File: src/rtl/msg_pkg.sv
// Shared types and helpers for the message serializer: the buffered message
// entry, the AXI-Stream beat width and the last-beat byte-enable helper.
package msg_pkg;

  localparam int MSG_MAX_BYTES   = 32;
  localparam int MSG_DATA_W      = 8 * MSG_MAX_BYTES;
  localparam int AXIS_DATA_BYTES = 8;
  localparam int AXIS_DATA_W     = 8 * AXIS_DATA_BYTES;
  localparam int BEAT_CNT_W      = 13;

  typedef struct packed {
    logic [15:0]           len;
    logic [MSG_DATA_W-1:0] data;
    logic                  err;
  } msg_entry_t;

  typedef enum logic {
    ST_IDLE = 1'b0,
    ST_SEND = 1'b1
  } ser_state_e;

  // Byte enables of a packet's final beat; a zero remainder means a full beat.
  function automatic logic [7:0] keep_from_rem(input logic [2:0] rem);
    logic [7:0] keep;
    keep = 8'hFF;
    if (rem != 3'd0) begin
      keep = (8'd1 << rem) - 8'd1;
    end
    return keep;
  endfunction

endpackage

File: src/rtl/msg_fifo.sv
// Single-clock FIFO of msg_entry_t with a registered full flag, an empty flag
// and an occupancy count; head entry is presented combinationally.
module msg_fifo
  import msg_pkg::*;
#(
  parameter int DEPTH = 4
) (
  input  logic                     clk,
  input  logic                     rst,
  input  logic                     push_i,
  input  msg_entry_t               din_i,
  input  logic                     pop_i,
  output msg_entry_t               dout_o,
  output logic                     full_o,
  output logic                     empty_o,
  output logic [$clog2(DEPTH):0]   count_o
);

  localparam int PTR_W = $clog2(DEPTH);
  localparam int CNT_W = PTR_W + 1;

  msg_entry_t       mem_q [DEPTH];
  logic [CNT_W-1:0] wr_ptr_q, wr_ptr_d;
  logic [CNT_W-1:0] rd_ptr_q, rd_ptr_d;
  logic             full_q, full_d;
  logic             push_ok, pop_ok;

  assign empty_o = (wr_ptr_q == rd_ptr_q);
  assign full_o  = full_q;
  assign count_o = wr_ptr_q - rd_ptr_q;
  assign dout_o  = mem_q[rd_ptr_q[PTR_W-1:0]];

  assign push_ok = push_i && !full_q;
  assign pop_ok  = pop_i && !empty_o;

  // Pointers carry one extra bit so full and empty differ; they wrap naturally.
  always_comb begin
    wr_ptr_d = wr_ptr_q + (push_ok ? CNT_W'(1) : CNT_W'(0));
    rd_ptr_d = rd_ptr_q + (pop_ok ? CNT_W'(1) : CNT_W'(0));
    full_d   = ((wr_ptr_d - rd_ptr_d) == CNT_W'(DEPTH));
  end

  // NOTE: sequential state uses non-blocking assignments so every flop samples
  // the pre-edge values regardless of block ordering.
  always_ff @(posedge clk or posedge rst) begin
    if (rst) begin
      wr_ptr_q <= '0;
      rd_ptr_q <= '0;
      full_q   <= 1'b0;
    end else begin
      wr_ptr_q <= wr_ptr_d;
      rd_ptr_q <= rd_ptr_d;
      full_q   <= full_d;
    end
  end

  // NOTE: storage is not reset; the pointers alone define which entries are
  // valid, and leaving the array reset-free lets it map onto plain RAM.
  always_ff @(posedge clk) begin
    if (push_ok) begin
      mem_q[wr_ptr_q[PTR_W-1:0]] <= din_i;
    end
  end

endmodule

File: src/rtl/msg_serializer.sv
// Buffers parallel msg_parser messages and replays each as a 64-bit
// AXI-Stream packet. Define MSG_SERIALIZER_DROP_ERR_EN to discard errored messages.
module msg_serializer
  import msg_pkg::*;
#(
  parameter int MAX_MSG_BYTES = MSG_MAX_BYTES,
  parameter int FIFO_DEPTH    = 4
) (
  input  logic                       clk,
  input  logic                       rst,
  input  logic                       msg_valid,
  input  logic [15:0]                msg_length,
  input  logic [8*MAX_MSG_BYTES-1:0] msg_data,
  input  logic                       msg_error,
  output logic [63:0]                m_tdata,
  output logic [7:0]                 m_tkeep,
  output logic                       m_tlast,
  output logic                       m_tuser,
  output logic                       m_tvalid,
  input  logic                       m_tready,
  output logic                       fifo_full,
  output logic [15:0]                drop_count
);

  localparam int CNT_W = $clog2(FIFO_DEPTH) + 1;

  msg_entry_t             entry_in;
  msg_entry_t             head;
  logic                   fifo_empty;
  logic [CNT_W-1:0]       fifo_count;
  logic                   accept, push, drop, pop, load;
  logic                   len_over;

  ser_state_e             state_q, state_d;
  logic [MSG_DATA_W-1:0]  data_q, data_d;
  logic [BEAT_CNT_W-1:0]  beat_cnt_q, beat_cnt_d;
  logic [BEAT_CNT_W-1:0]  head_beats;
  logic [2:0]             rem_q, rem_d;
  logic                   err_q, err_d;
  logic [15:0]            drop_count_q;

  // Ingress: clamp oversize messages and flag them as errored.
  // NOTE: every signal driven in always_comb gets a default first so no path
  // leaves it unassigned and infers a latch.
  always_comb begin
    len_over      = (msg_length > 16'(MAX_MSG_BYTES));
    entry_in.len  = len_over ? 16'(MAX_MSG_BYTES) : msg_length;
    entry_in.data = msg_data;
    entry_in.err  = msg_error | len_over;
`ifdef MSG_SERIALIZER_DROP_ERR_EN
    accept        = (msg_length != 16'd0) && !entry_in.err;
`else
    accept        = (msg_length != 16'd0);
`endif
  end

  // Full is the registered pre-edge flag, so a same-cycle pop cannot rescue a push.
  assign push = msg_valid && accept && !fifo_full;
  assign drop = msg_valid && !push;

  msg_fifo #(
    .DEPTH (FIFO_DEPTH)
  ) u_fifo (
    .clk     (clk),
    .rst     (rst),
    .push_i  (push),
    .din_i   (entry_in),
    .pop_i   (pop),
    .dout_o  (head),
    .full_o  (fifo_full),
    .empty_o (fifo_empty),
    .count_o (fifo_count)
  );

  assign head_beats = BEAT_CNT_W'((17'(head.len) + 17'd7) >> 3);

  always_comb begin
    state_d    = state_q;
    data_d     = data_q;
    beat_cnt_d = beat_cnt_q;
    rem_d      = rem_q;
    err_d      = err_q;
    pop        = 1'b0;
    load       = 1'b0;

    unique case (state_q)
      ST_IDLE: begin
        if (!fifo_empty) begin
          load    = 1'b1;
          state_d = ST_SEND;
        end
      end
      ST_SEND: begin
        if (m_tready) begin
          if (beat_cnt_q != '0) begin
            data_d     = data_q >> AXIS_DATA_W;
            beat_cnt_d = beat_cnt_q - BEAT_CNT_W'(1);
          end else if (!fifo_empty) begin
            load = 1'b1;
          end else begin
            state_d = ST_IDLE;
          end
        end
      end
      default: state_d = ST_IDLE;
    endcase

    // Loading on the last handshake gives zero-bubble back-to-back packets.
    if (load) begin
      pop        = 1'b1;
      data_d     = head.data;
      beat_cnt_d = head_beats - BEAT_CNT_W'(1);
      rem_d      = head.len[2:0];
      err_d      = head.err;
    end
  end

  always_ff @(posedge clk or posedge rst) begin
    if (rst) begin
      state_q    <= ST_IDLE;
      data_q     <= '0;
      beat_cnt_q <= '0;
      rem_q      <= '0;
      err_q      <= 1'b0;
    end else begin
      state_q    <= state_d;
      data_q     <= data_d;
      beat_cnt_q <= beat_cnt_d;
      rem_q      <= rem_d;
      err_q      <= err_d;
    end
  end

  always_ff @(posedge clk or posedge rst) begin
    if (rst) begin
      drop_count_q <= '0;
    end else if (drop && (drop_count_q != 16'hFFFF)) begin
      drop_count_q <= drop_count_q + 16'd1;
    end
  end

  assign drop_count = drop_count_q;
  assign m_tvalid   = (state_q == ST_SEND);
  assign m_tlast    = m_tvalid && (beat_cnt_q == '0);
  assign m_tkeep    = !m_tvalid ? 8'h00 :
                      (beat_cnt_q == '0) ? keep_from_rem(rem_q) : 8'hFF;

`ifdef MSG_SERIALIZER_DROP_ERR_EN
  assign m_tuser = 1'b0;
`else
  assign m_tuser = m_tvalid && err_q;
`endif

  // Disabled byte lanes are forced to zero so stale payload never leaks out.
  always_comb begin
    m_tdata = '0;
    for (int j = 0; j < AXIS_DATA_BYTES; j++) begin
      if (m_tkeep[j]) begin
        m_tdata[8*j +: 8] = data_q[8*j +: 8];
      end
    end
  end

  fifo_count_bound_a: assert property (@(posedge clk) disable iff (rst)
    fifo_count <= CNT_W'(FIFO_DEPTH));

endmodule

File: config.mk
export PLATFORM = ihp-sg13g2
export DESIGN_NAME = msg_serializer
export DESIGN_NICKNAME = d
export VERILOG_FILES = /design/src/rtl/msg_pkg.sv /design/src/rtl/msg_fifo.sv /design/src/rtl/msg_serializer.sv
export SDC_FILE = /design/constraint.sdc
export NUM_CORES = 2
export LEC_CHECK = 0
export ABC_AREA = 1
export BUFFER_PORTS_ARGS = -buffer_cell sg13g2_buf_2
export CAP_MARGIN = 10
export CORE_ASPECT_RATIO = 1.5
export CORE_UTILIZATION = 55
export CTS_CLUSTER_DIAMETER = 200
export DETAILED_ROUTE_END_ITERATION = 7
export PLACE_DENSITY = 0.77
export SYNTH_ARGS = -nofsm -noshare
export SYNTH_HDL_FRONTEND = slang
export SYNTH_SLANG_ARGS = --single-unit
File: constraint.sdc
create_clock -name clk -period 8.17 [get_ports clk]
set_input_delay 1.634 -clock clk [delete_from_list [all_inputs] [get_ports clk]]
set_output_delay 1.634 -clock clk [all_outputs]
set_load 0.02 [all_outputs]
==> impl_metrics.tcl <==
set metrics [dict create \
    min_from "u_fifo.mem_q[3][75]" \
    setup_tns_ns 0 \
    ant_nets 0 \
    dieArea_um2 234000 \
    netlist_area_um2 111000 \
    crit_path_frequent_cell "buf_1" \
    drv_slew 0 \
    clock_latency_ns 0.44 \
    cts_root_buf "buf_16" \
    rsz0062_at_grt "no" \
    vias_per_cell 6.09 \
    firstDrtPassIters 5 \
    grt-ovfl-total 0 \
    status "finished with violations" \
    avgSynthCellArea_um2 16.5 \
    clk_pin_slew_worst_paths_ns 0.02 \
    grt_max_degree 17 \
    post-cts-setup-buffer-count 0 \
    fin_area_um2 133000 \
    cts_resized 0 \
    clock-skew-final_ns 0.0232 \
    hold_end "u_fifo.mem_q[3][75]" \
    cap_violations 0 \
    p_per_area_nw_per_um2 184 \
    ctsHoldBuffers 0 \
    syn_inst 6714 \
    failed_checks "max-fanout violations" \
    first_global_vias 50229 \
    synth_area_leaders "dfrbpq_1, o21ai_1, a21oi_1" \
    wl_um 250000 \
    yosys_warnings 1 \
    rr_startpoint "u_fifo.rd_ptr_q[1]" \
    hpwl_um 198000 \
    maxSlewHeadroom_pct 72.1 \
    reg2reg_to "data_q[162]" \
    drt-initial-drc-count 4217 \
    antenna_found_initial 6 \
    cp.arrival_ns 4.26 \
    layout_min_cycle_time_ns 3.98 \
    port_buffers 368 \
    period_share_pct 48.7 \
    area_growth_pct 20.0 \
    fp.dieH_um 584 \
    grt_pass1_wl_um 371000 \
    yosysSeqAreaShare_pct 59.8 \
    initial_core_util_pct 55.5 \
    io_pins 369 \
    holdWs_ns 0.289 \
    critPathMaxFanout 8 \
    placed_cell_area_um2 122000 \
    yosysTopAreaCell "dfrbpq_1" \
    cts_tree "done" \
    ys_ff_latch 1349 \
    htreeDepth 5 \
    grt_util_all_layers_pct 13.4 \
    crit_chain "buf_2 -> nor4_1 -> nand3_1 -> nor2_2 -> nand2b_2 -> nand2_2 -> nor3_1 -> buf_1 -> buf_1 -> buf_1 -> buf_1 -> buf_1 -> buf_1 -> buf_1 -> nor2_1 -> a21oi_1" \
    clock_sinks 1349 \
    wl_per_cell_um 29.0 \
    drive_gt1_share_pct 7.40 \
    required_ns 8.46 \
    routabilityCongestion 0.516 \
    fin_nets 8863 \
    min_path_type "register to register" \
    routed-via-count 52367 \
    timing.fmax_ghz 0.252 \
    n_tap_cell 0 \
    drc_errors 0 \
    cts_buffers 218 \
    crit_type "input pin to register" \
    leakage_uw 5.01 \
    synth_top_area_share_pct 59.8 \
    ys_types 32 \
    reg2reg_slack_ns 5.12 \
    holdPathStages 2 \
    end_kind "register" \
    hold_viol 0 \
    startpoint_type "input pin" \
    coreArea_um2 199000 \
    clock_path_buffers 4 \
    drv_fanout 1 \
    tightest_slew_ns 0.700 \
    worstRegToRegCells 15 \
    num_rows 144 \
    ir_drop_mv 15.5 \
    slowest_stage "nor3_1" \
    setup_viol 0 \
    fill_cells 9433 \
    die_w_um 401 \
    slowest_delay_ns 0.58 \
]
==> placed cells by master, fill, tap and decap left out, types with 5 or more instances in the layout <==
cell type	n
dfrbpq_1	1349
o21ai_1	1120
tiehi	1052
nand2_1	1000
a21oi_1	947
buf_1	761
inv_1	714
nor2_1	537
buf_2	368
a22oi_1	354
buf_16	227
mux2_1	39
nand3_1	29
xnor2_1	18
nand2_2	16
nor2b_1	9
nor2_2	7
inv_2	7
xor2_1	6
nor3_1	6
nand2b_1	6
nor3_2	5
==> cell type report <==
class	instances	area [um^2]	share of cell area (%)
diodes	1	5.44	0.00410
multi-input cells	4113	35800	27.0
flip-flops and latches	1349	66100	49.8
inverters	723	3960	2.98
clock buffers	228	10300	7.78
tie cells	1052	7630	5.76
repair buffers	1129	8860	6.68
==> routing by layer <==
layer	up-vias	track usage, %	wire (um)
Metal1	26086	-	-
Metal3	2065	19.6	102000
Metal5	-	0	90
Metal4	19	0.897	16700
Metal2	24197	34.5	131000
==> where the power goes <==
part | switching, uW | total [uW] | internal [uW]
sequential | 881 | 13200 | 12400
combinational | 3340 | 5100 | 1750
clock | 2000 | 6050 | 4050
==> cells in the mapped netlist, drive strengths merged <==
master	n
nand2	1016
nand3b	1
nand3	29
dfrbpq	1349
xnor2	18
nor4	4
tiehi	1
o21ai	1120
a22oi	354
nand4	4
nor2	544
nor2b	11
a21o	1
or4	1
nor3	11
buf	528
a21oi	947
xor2	6
mux2	39
nand2b	7
inv	723
==> registers in the layout, summed over array words and instances, names as in the netlist <==
signal and flops:
err_q 1, data_q 256, rem_q 3, beat_cnt_q 13, u_fifo.mem_q 1052, m_tvalid 1
drop_count 16, u_fifo.full_o 1, u_fifo.wr_ptr_q 3, u_fifo.rd_ptr_q 3
==> per-stage QoR <==
step           utilization [%]  cells  worst slack (ns)  power (uW)
2_1_floorplan                -   7765              1.32       16600
3_3_place_gp              61.4   8366              3.99       18000
3_5_place_dp              61.4   8366              3.80       18200
4_1_cts                   66.6   8594              4.31       24300
5_1_grt                   66.6   8595              4.04       25400
6_report                  66.6   8595              4.19       24400
==> critical path: cells and delay by family <==
family,cells,cell delay [ns]
and+or+nand+nor,7,1.02
AOI/OAI and AO/OA,1,0.07
buffers and inverters,8,1.54
==> worst max path at each step <==
stage | end | start | cells after the start
after floorplan | beat_cnt_q[0] | rst | 1
after global placement | u_fifo.mem_q[1][203] | msg_length[11] | 17
after detailed placement | u_fifo.mem_q[1][211] | msg_length[11] | 17
after CTS | u_fifo.mem_q[1][81] | msg_length[11] | 17
after global routing | u_fifo.mem_q[1][210] | msg_length[11] | 17
final | u_fifo.mem_q[0][64] | msg_length[6] | 16
==> cells by family (layout without fill, tap and decap cells) <==
kind of cell    Yosys count  in the layout  share of synthesized area, %
flops                  1349           1349                          59.8
xor+xnor                 24             24                         0.315
other cells               1           1053                       0.00656
simple gates           1628           1628                          10.9
compound gates         2422           2422                          20.4
mux                      39             39                         0.640
buf+inv                1251           2080                          7.88
Note: power is estimated with default switching activity, not from simulation.
